**src/rtl/updown_counter_n.sv**
```systemverilog
// Parametrised single-clock up/down counter: modulus, parallel load, sync clear, cascade carry/borrow.
// Define UDCNT_SAT_EN for saturating arithmetic; by default the count wraps around.
module updown_counter_n #(
    parameter int unsigned     WIDTH     = 4,
    parameter longint unsigned MODULUS   = 16,
    parameter longint unsigned RESET_VAL = 0
) (
    input  logic             clk,
    input  logic             rst,
    input  logic             clr,
    input  logic             load,
    input  logic [WIDTH-1:0] d,
    input  logic             ce,
    input  logic             up,
    input  logic             dn,
    output logic [WIDTH-1:0] q,
    output logic             co,
    output logic             bo,
    output logic             wrap,
    output logic             sat
);

    // MODULUS may be 2**32 for WIDTH=32, so the bound is formed in 64 bits then narrowed.
    localparam logic [WIDTH-1:0] MAX_Q = WIDTH'(MODULUS - 64'd1);
    localparam logic [WIDTH-1:0] RST_Q = WIDTH'(RESET_VAL);

    logic [WIDTH-1:0] q_q, q_d;
    logic             wrap_q, wrap_d;
    logic             sat_q, sat_d;
    logic             step_up, step_dn;
    logic             at_max, at_min;

    assign step_up = ce & up & ~dn;
    assign step_dn = ce & dn & ~up;
    assign at_max  = (q_q == MAX_Q);
    assign at_min  = (q_q == '0);

    // Carry/borrow stay combinational so a cascaded stage steps on the same edge.
    assign co = step_up & at_max;
    assign bo = step_dn & at_min;

    always_comb begin
        // NOTE: every output of this block gets a default first so no latch is inferred.
        q_d    = q_q;
        wrap_d = 1'b0;
`ifdef UDCNT_SAT_EN
        sat_d  = sat_q;
`else
        sat_d  = 1'b0;
`endif
        if (clr) begin
            q_d   = '0;
            sat_d = 1'b0;
        end else if (load) begin
            q_d   = (d > MAX_Q) ? MAX_Q : d;
            sat_d = 1'b0;
        end else if (step_up) begin
            if (at_max) begin
`ifdef UDCNT_SAT_EN
                sat_d  = 1'b1;
`else
                q_d    = '0;
                wrap_d = 1'b1;
`endif
            end else begin
                q_d   = q_q + WIDTH'(1);
                sat_d = 1'b0;
            end
        end else if (step_dn) begin
            if (at_min) begin
`ifdef UDCNT_SAT_EN
                sat_d  = 1'b1;
`else
                q_d    = MAX_Q;
                wrap_d = 1'b1;
`endif
            end else begin
                q_d   = q_q - WIDTH'(1);
                sat_d = 1'b0;
            end
        end
    end

    // NOTE: state registers use non-blocking assignments so all flops update together.
    always_ff @(posedge clk or posedge rst) begin
        if (rst) begin
            q_q    <= RST_Q;
            wrap_q <= 1'b0;
            sat_q  <= 1'b0;
        end else begin
            q_q    <= q_d;
            wrap_q <= wrap_d;
            sat_q  <= sat_d;
        end
    end

    assign q    = q_q;
    assign wrap = wrap_q;
    assign sat  = sat_q;

endmodule
```
**config.mk**
```make
export PLATFORM = ihp-sg13g2
export DESIGN_NAME = updown_counter_n
export DESIGN_NICKNAME = d
export VERILOG_FILES = /design/src/rtl/updown_counter_n.sv
export SDC_FILE = /design/constraint.sdc
export NUM_CORES = 1
export LEC_CHECK = 0
export BUFFER_PORTS_ARGS = -buffer_cell sg13g2_buf_2
export CORE_AREA = 18 18 81 84
export CTS_CLUSTER_DIAMETER = 150
export DETAILED_ROUTE_END_ITERATION = 8
export DIE_AREA = 0 0 99 102
export GPL_TIMING_DRIVEN = 1
export PLACE_DENSITY = 0.45
export REMOVE_ABC_BUFFERS = 1
export SLEW_MARGIN = 20
export SYNTH_ARGS = -nofsm -noshare
export SYNTH_HDL_FRONTEND = slang
export SYNTH_SLANG_ARGS = --single-unit
```
**constraint.sdc**
```tcl
create_clock -name clk -period 0.95 [get_ports clk]
set_input_delay 0.19 -clock clk [delete_from_list [all_inputs] [get_ports clk]]
set_output_delay 0.19 -clock clk [all_outputs]
set_load 0.03 [all_outputs]
```
**ihp-sg13g2_excerpts/config.mk**
```make
# From ihp-sg13g2/config.mk (excerpt)
# The design's config.mk overrides what is set with ?=.
export DONT_USE_CELLS += \
sg13g2_lgcp_1 \
sg13g2_sighold \
sg13g2_slgcp_1 \
sg13g2_dfrbp_2
export CORE_MARGIN ?= 17.5
export PLACE_DENSITY ?= 0.65
export MIN_ROUTING_LAYER    ?= Metal2
export MAX_ROUTING_LAYER    ?= Metal5
```
**ihp-sg13g2_excerpts/tech.lef**
```lef
# From ihp-sg13g2/lef/sg13g2_tech.lef (excerpt)
LAYER Metal1
  TYPE ROUTING ;
  DIRECTION HORIZONTAL ;
  PITCH 0.42 ;
  WIDTH 0.16 ;
END Metal1
LAYER Metal2
  TYPE ROUTING ;
  DIRECTION VERTICAL ;
  PITCH 0.48 ;
  WIDTH 0.20 ;
END Metal2
LAYER Metal3
  TYPE ROUTING ;
  DIRECTION HORIZONTAL ;
  PITCH 0.42 ;
  WIDTH 0.20 ;
END Metal3
LAYER Metal4
  TYPE ROUTING ;
  DIRECTION VERTICAL ;
  PITCH 0.48 ;
  WIDTH 0.20 ;
END Metal4
LAYER Metal5
  TYPE ROUTING ;
  DIRECTION HORIZONTAL ;
  PITCH 0.42 ;
  WIDTH 0.20 ;
END Metal5
# From ihp-sg13g2/lef/sg13g2_stdcell.lef (excerpt)
SITE CoreSite
  CLASS CORE ;
  SIZE 0.48 BY 3.78 ;
END CoreSite
```
**ihp-sg13g2_excerpts/setRC.tcl**
```tcl
# From ihp-sg13g2/setRC.tcl (excerpt)
# Resistance in kohm and capacitance in pF, per um of wire. Final timing uses extracted values instead.
set_layer_rc -layer Metal2 -resistance 2.53519E-03 -capacitance 1.69121E-04
set_layer_rc -layer Metal3 -resistance 1.54329E-03 -capacitance 1.82832E-04
set_layer_rc -layer Metal4 -resistance 6.31424E-04 -capacitance 1.66454E-04
set_layer_rc -layer Metal5 -resistance 6.84051E-04 -capacitance 8.57431E-05
set_wire_rc -signal -resistance 2.07259E-03 -capacitance 1.73072E-04
set_wire_rc -clock -resistance 2.48603E-03 -capacitance 1.44812E-04
```
**ihp-sg13g2_excerpts/cells.lib**
```liberty
/* An excerpt, not the whole library; the values are those that the flow read. Cells: for some kinds
   of gate, the type with the most instances after synthesis. It also covers part of the worst setup
   path after layout. Delay tables are given for some arcs of that path, cut to the rows and columns
   near its slews and loads. Other cells, attributes and tables are omitted. */
/* ihp-sg13g2/lib/sg13g2_stdcell_typ_1p20V_25C.lib */
library (sg13g2_stdcell_typ_1p20V_25C) {
  delay_model : table_lookup;
  capacitive_load_unit (1,pf);
  leakage_power_unit : "1pW";
  time_unit : "1ns";
  voltage_unit : "1V";
  input_threshold_pct_fall : 50;
  input_threshold_pct_rise : 50;
  nom_temperature : 25;
  nom_voltage : 1.2;
  output_threshold_pct_fall : 50;
  output_threshold_pct_rise : 50;
  slew_lower_threshold_pct_fall : 20;
  slew_lower_threshold_pct_rise : 20;
  slew_upper_threshold_pct_fall : 80;
  slew_upper_threshold_pct_rise : 80;
  operating_conditions (sg13g2_stdcell_typ_1p20V_25C) {
    process : 1;
    temperature : 25;
    voltage : 1.2;
  }
  lu_table_template (TIMING_DELAY_7x7ds1) {
    variable_1 : input_net_transition;
    variable_2 : total_output_net_capacitance;
  }
  cell (sg13g2_and4_2) {
    area : 16.3296;
    pin (X) {
      direction : "output";
      function : "(A*B*C*D)";
      timing () {
        related_pin : "C";
        timing_sense : positive_unate;
        timing_type : combinational;
        cell_rise (TIMING_DELAY_7x7ds1) {
          index_1 ("0.0186, 0.0966, 0.174");
          index_2 ("0.001, 0.0468");
          values ( \
            "0.164102, 0.26281", \
            "0.193103, 0.292539", \
            "0.216531, 0.317117" \
          );
        }
      }
    }
    pin (A) {
      direction : "input";
      capacitance : 0.00237367;
    }
    pin (B) {
      direction : "input";
      capacitance : 0.00249258;
    }
    pin (C) {
      direction : "input";
      capacitance : 0.00249039;
    }
    pin (D) {
      direction : "input";
      capacitance : 0.0024971;
    }
  }
  cell (sg13g2_buf_8) {
    area : 23.5872;
    pin (X) {
      direction : "output";
      function : "A";
      timing () {
        related_pin : "A";
        timing_sense : positive_unate;
        timing_type : combinational;
        cell_rise (TIMING_DELAY_7x7ds1) {
          index_1 ("0.0186, 0.0966");
          index_2 ("0.001, 0.1872, 0.312");
          values ( \
            "0.0558704, 0.128711, 0.172578", \
            "0.0936785, 0.167695, 0.211413" \
          );
        }
      }
    }
    pin (A) {
      direction : "input";
      capacitance : 0.00856578;
    }
  }
  cell (sg13g2_dfrbpq_1) {
    area : 48.9888;
    cell_leakage_power : 510.516;
    pin (Q) {
      direction : "output";
      function : "IQ";
    }
    pin (CLK) {
      direction : "input";
      capacitance : 0.00276968;
    }
    pin (D) {
      direction : "input";
      capacitance : 0.00141962;
    }
    pin (RESET_B) {
      direction : "input";
      capacitance : 0.00508666;
    }
    ff (IQ,IQN) {
      clear : "RESET_B'";
      clocked_on : "CLK";
      next_state : "D";
    }
  }
  cell (sg13g2_dfrbpq_2) {
    area : 50.8032;
    pin (Q) {
      direction : "output";
      function : "IQ";
      timing () {
        related_pin : "CLK";
        timing_sense : non_unate;
        timing_type : rising_edge;
        cell_rise (TIMING_DELAY_7x7ds1) {
          index_1 ("0.0186, 0.0966");
          index_2 ("0.001, 0.0468");
          values ( \
            "0.167479, 0.239245", \
            "0.205028, 0.276785" \
          );
        }
      }
    }
    pin (CLK) {
      direction : "input";
      capacitance : 0.00277906;
    }
    pin (D) {
      direction : "input";
      capacitance : 0.00142328;
    }
    pin (RESET_B) {
      direction : "input";
      capacitance : 0.00513072;
    }
    ff (IQ,IQN) {
      clear : "RESET_B'";
      clocked_on : "CLK";
      next_state : "D";
    }
  }
  cell (sg13g2_inv_1) {
    area : 5.4432;
    cell_leakage_power : 63.0032;
    pin (Y) {
      direction : "output";
      function : "!(A)";
    }
    pin (A) {
      direction : "input";
      capacitance : 0.00286745;
    }
  }
  cell (sg13g2_nand3_1) {
    area : 9.072;
    cell_leakage_power : 87.1848;
    pin (Y) {
      direction : "output";
      function : "!(A*B*C)";
    }
    pin (A) {
      direction : "input";
      capacitance : 0.00287977;
    }
    pin (B) {
      direction : "input";
      capacitance : 0.00300949;
    }
    pin (C) {
      direction : "input";
      capacitance : 0.00297917;
    }
  }
  cell (sg13g2_nor2b_2) {
    area : 12.7008;
    pin (Y) {
      direction : "output";
      function : "!(A+!B_N)";
      timing () {
        related_pin : "B_N";
        timing_sense : positive_unate;
        timing_type : combinational;
        cell_rise (TIMING_DELAY_7x7ds1) {
          index_1 ("0.0186, 0.0966");
          index_2 ("0.001, 0.0468");
          values ( \
            "0.0785573, 0.213982", \
            "0.116584, 0.252127" \
          );
        }
      }
    }
    pin (A) {
      direction : "input";
      capacitance : 0.00567165;
    }
    pin (B_N) {
      direction : "input";
      capacitance : 0.00268047;
    }
  }
}
```
== Word-level counts from Yosys, hierarchy flattened ==
Index checks and enable logic that the tools add are counted.
Operators by class
  equal/unequal tests: 1
  multipliers: 0
  bitwise logic cells: 8
  reductions and logical operators: 2
  div/mod/pow operators: 0
  shift-type cells: 0
  add/subtract/negate cells: 2
  magnitude comparators: 0
  muxes and demuxes: 12
Operators by type and width (number)
  4-bit two-way mux: 6
  1-bit bitwise AND: 6
  1-bit two-way mux: 6
  4-bit by 1-bit adder with 4-bit output (second input constant): 1
  4-bit == test (second input constant): 1
  4-bit logical NOT: 1
  4-bit nonzero test: 1
  4-bit by 1-bit subtractor with 4-bit output (second input constant): 1
  1-bit NOT: 2
Storage, ports and cells
  flip-flop bits (word level): 5
  ROM bits: 0
  bits of input ports: 11
  bits in latches: 0
  memory bits (writable): 0
  output and inout bits: 8
  memories: 0

== Depth between registers and ports, before layout ==
  depth after elaboration: 6
  gate-level depth with buffers: 4
  gate-level depth less buffers: 4

== Worst setup path after synthesis ==
Ideal clock, no wire load.
  path type: reg2reg
  start: register q_q[1], in the netlist q[1]
  end: register wrap_q, in the netlist wrap
  arrival time: 0.885 ns
  slack: -0.063 ns
  period minus slack after synthesis: 1.013 ns
  cell stages (with the launch flop): 5
  buffers on the path: 0
  data required time: 0.822 ns
  path through: dfrbpq_1 > or2_2 > nor4_2 > a21oi_1 > nor3_2
Between the ends
  cells in the longest elaborated chain, start to end: 6
Ends and longest elaborated chain
  from (decl): line 27  | logic [WIDTH-1:0] q_q, q_d;
  from (signal assigned): line 91  | q_q <= q_d;
  4-bit logical NOT: line 36  | assign at_min = (q_q == '0);
  1-bit two-way mux: line 70  | if (at_min) begin
  1-bit two-way mux: line 69  | end else if (step_dn) begin
  1-bit two-way mux *: line 57  | end else if (step_up) begin
  1-bit two-way mux *: line 54  | end else if (load) begin
  1-bit two-way mux *: line 51  | if (clr) begin
  net wrap_d: line 28  | logic wrap_q, wrap_d;
  to (signal assigned): line 92  | wrap_q <= wrap_d;
  to (decl): line 28
Mark *: on every way through the listed nets, which the timed path passes. The rest lies on a longest branch.
A chain may end at the register's enable or synchronous reset.

== Final worst setup path ==
  start: register q_q[1], in the netlist q[1]
  end: output port co
Between the ends
  cells in the longest elaborated chain, start to end: 2
Ends and longest elaborated chain
  4-bit == test: line 35  | assign at_max = (q_q == MAX_Q);
  1-bit bitwise AND: line 39  | assign co = step_up & at_max;
  to (decl): line 17  | output logic co,
No other way between the ends.

== The excerpt's cells in the synthesized netlist ==
Cells by type
  dfrbpq_1: number 5, area of all instances 244.9 µm²
  nand3_1: number 5, area of all instances 45.4 µm²
  inv_1: number 4, area of all instances 21.8 µm²
  and4_2: number 1, area of all instances 16.3 µm²
  nor2b_2: number 1, area of all instances 12.7 µm²
  other types (20): number 32, area of all instances 364.7 µm²
  total: number 48, area of all instances 705.8 µm²

== Slew, load and delay along the final worst setup path ==
Loads are pin plus wire capacitance. Wire resistance can move a delay away from a plain table lookup.
Start of the path
  path type: reg2out
  clock arrival at the launching flip-flop: 0.1391 ns
Arcs
  dfrbpq_2: timing arc CLK->Q, edge in and out rise->rise, input wire delay 0.0000 ns, input transition 0.0342 ns, load capacitance 0.0167 pF, arc delay 0.1995 ns, output arrival 0.3386 ns
  nor2b_2: timing arc B_N->Y, edge in and out rise->rise, input wire delay 0.0002 ns, input transition 0.0467 ns, load capacitance 0.0067 pF, arc delay 0.1092 ns, output arrival 0.4481 ns
  and4_2: timing arc C->X, edge in and out rise->rise, input wire delay 0.0000 ns, input transition 0.0466 ns, load capacitance 0.0080 pF, arc delay 0.1896 ns, output arrival 0.6378 ns
  and2_1: timing arc B->X, edge in and out rise->rise, input wire delay 0.0001 ns, input transition 0.0509 ns, load capacitance 0.0090 pF, arc delay 0.1082 ns, output arrival 0.7461 ns
  buf_8: timing arc A->X, edge in and out rise->rise, input wire delay 0.0000 ns, input transition 0.0501 ns, load capacitance 0.0325 pF, arc delay 0.0834 ns, output arrival 0.8295 ns
End of the path
  arrival time: 0.8300 ns
  data required time: 0.7600 ns
  slack: -0.0700 ns

==> results.md <==
* Status: complete, but fails checks
* Failing checks: setup timing
* Main combinational cell family by area after synthesis: simple AND/OR/NAND/NOR gates
* Multiplexer share of the synthesized area at under 10%
* Detailed-route vias per instance at about 5.2
* Top fanout value on the critical path at 4
* Worst-case setup margin in the final layout at -70.0 ps
* Final net count at 97
* Site row count at 17
* Slowest-stage cell, CP: sg13g2_dfrbpq_2
* Distinct cell type count after synthesis at 25
* Worst stage delay on the critical path at roughly 200 ps
* Worst Path Class, Setup: flip-flop to primary output
* Final Critical Period at 1020 ps
* Count of routing violations after the opening detailed-route iteration at between 50 and 60
* Worst hold slack after final layout at 217 ps
* Metal4 usage in global routing at 0%
* Port-buffer cells at 17
* Worst EP arrival at 830 ps
* CTS tree: built
* Commonest non-fill, non-tap cell in the layout: sg13g2_buf_2
* Number of nets with antenna violations after detailed routing at 0
* Seq cells post-synth at 5
* Vias in the first global route at between 400 and 500
* Metal3 wire len at about 840 um
* Number of iterations in the first detailed-routing pass at 4
* Antenna diode count at 0
* Buf+Inv Stages, Crit Path at 1
* Post-synthesis cell count at 48
* Pin count of the biggest net entering global routing at 8
* Initial Utilization at 17.6%
* Clock transition at the register clock pins on the worst setup and hold paths after CTS at ~30 ps
* Chip width at around 100 um
* Metal2 wire length at between 900 and 1000 um
* Layout overhead on the synthesized area at 46.5%
* RSZ-0062 raised after global routing: true
* Number of I/O pins at 19
* Critical path startpoint: q[1]
* Worst-Margin Slew at approximately 140 ps
* Xor-xnor portion of the synthesized cell area at 4.11%
* Headroom to the max-slew limit at 94.5%
* Final routed wirelength across all metal layers at approximately 1800 um
* H-tree levels at 1
* Worst Path Required at ~760 ps
* Highest ir drop seen on vdd at ~1.8 mV
* Crit end category: primary output
* Detailed Place HPWL at 1450 um
* Share of the synthesized area in compound gates (AO/OA/AOI/OAI) at 9.25%
* Critical Path, Cell by Cell: nor2b_2 > and4_2 > and2_1 > buf_8
* Leakage power of the design at about 190 nW
* Number of antenna violations at the first check in global routing at 0
* Metal3 usage at 4.50%
* Maximum clock rate at 980 MHz
* Period utilisation layout at 107%
* Top library cells by usage in the layout, fill and taps aside: sg13g2_buf_2 (19), sg13g2_buf_1 (17), sg13g2_inv_1 (5), sg13g2_nand3_1 (5)
* Design Power at around 0.55 mW
* Floorplan die height at just over 100 um
* Count of hold-fix buffers inserted at cts at 0
* Routability congestion estimate at approximately 0.47
* Total DRC errors in the routed layout at 0
* Share of final-layout standard cells stronger than drive strength 1 at between 30 and 40%
* P per Cell Area at roughly 530 mW/mm^2
* Metal4 wirelength from detailed routing at 27 um
* Most congested layer reported by global routing: Metal2
* Post-synthesis share of cell area spent on and, or, nand and nor gates at 44.2%
* Number of buffers added by the clock tree synthesis step at 3
* Total number of yosys warnings at 1
* Core box area at ~0.004 mm^2
* Average detailed-routed wire length per instance at approximately 21 um
* Worst-case clock skew at 0.110 ps
* Final setup violating endpoints at 3
* Mean post-synth cell area at approximately 15 um^2
* Crit path max-delay family: simple AND/OR/NAND/NOR gates
* Clock Path Buffers at 2
* Max-fanout violation count at 0
* Number of max-cap violations at 0
* First-pass GRT wire length at approximately 3000 um
* All-layer global routing usage at between 2 and 3%
* Startpoint class of the critical path: flip-flop
* Startpoint of the most critical hold path: clr
* GR Util Metal2 at just under 7%
* Path category of the worst min-delay check: primary input to flip-flop
* Clock Tree Root: sg13g2_buf_2
* Hold violation total from the final report at 0
* Clk sink count at 5
* Routed via count at 445
* Crit Reg-Reg Startpoint: q[0]
* Share of the yosys chip area belonging to registers at 34.7%
* Worst-Skew Late Latency at between 100 and 150 ps
* Total die area at about 0.010 mm^2
* Num tapcells at 0
* Max-slew violations at 0
* GR Overflow Total at 0
* Post-synthesis cell area at 706 um^2
-- per-stage QoR --
step	util (%)	worst slack [ps]	setup TNS [ps]	cell area (um^2)	instances
after floorplan	-	-62.7	-104	699	47
after global placement	22.4	22.2	0	896	70
after detailed placement	22.4	21.4	0	896	70
after CTS	25.1	-78.5	-111	1010	82
after global routing	25.8	-132	-336	1030	85
final	25.8	-70.0	-111	1030	85
-- flip-flops by register name, summed over array words and instances, names as in the netlist --
| signal | flops |
|---|---|
| q | 4 |
| wrap | 1 |
-- routing by layer --
metal,vias to the layer above,share of wire [%]
Metal1,246,-
Metal2,191,51
Metal3,8,47
Metal4,0,1.5
Metal5,-,0
-- cell usage after synthesis --
cell type        n  area (um^2)
sg13g2_and3_1    1         12.7
sg13g2_nor4_2    2         43.5
sg13g2_or3_1     1         12.7
sg13g2_nand3b_1  1         12.7
sg13g2_inv_1     4         21.8
sg13g2_or2_2     2         21.8
sg13g2_nor2b_1   1         9.07
sg13g2_and2_1    1         9.07
sg13g2_tielo     1         7.26
sg13g2_buf_1     1         7.26
sg13g2_a22oi_1   1         10.8
sg13g2_o21ai_1   3         27.2
sg13g2_xnor2_1   2         29.0
sg13g2_and4_2    1         16.3
sg13g2_dfrbpq_1  5          245
sg13g2_nor3_1    2         18.1
sg13g2_nor2_1    3         21.8
sg13g2_and4_1    1         14.5
sg13g2_and2_2    1         10.9
sg13g2_nand2b_1  2         18.1
sg13g2_nor3_2    2         32.7
sg13g2_mux2_1    1         18.1
sg13g2_nand3_1   5         45.4
sg13g2_a21oi_1   3         27.2
sg13g2_nor2b_2   1         12.7
-- cell type report --
class,count,area [um^2]
fill,294,2980
multi-input combinational,37,430
timing repair buffer,34,292
sequential,5,250
clock buffer,3,27.2
inverter,4,21.8
tie,1,7.26
clock inverter,1,5.44
-- worst paths after layout --
kind	end	slack, ps	cells past startpoint
worst max register to register	wrap	-20	7
worst min register to register	wrap	410	2
worst max-delay path	co	-70	4
worst min-delay path	wrap	220	2
max in group asynchronous	q[1]	580	2
min in group asynchronous	q[0]	350	2
-- cells by family after synthesis --
group	count (synthesis)
AO/OA/AOI/OAI	7
XOR/XNOR	2
buffers and inverters	5
flip-flops	5
multiplexers	1
other	1
AND/OR/NAND/NOR	27
-- repair_timing --
action / 4_1_cts / 5_1_grt
endpoints found under the setup margin: 2 / 3
gates cloned: 0 / 0
pin swaps: 3 / 1
setup buffers: 8 / 3
hold endpoints to repair: 0 / 0
gates resized for setup: 4 / 2
-- power by group --
| part | internal, mW | total, mW | switching (mW) |
|---|---|---|---|
| clock network | 0.0649 | 0.115 | 0.0497 |
| logic | 0.0578 | 0.124 | 0.0657 |
| registers | 0.303 | 0.311 | 0.00835 |
Power figures use the tool's default switching activity.
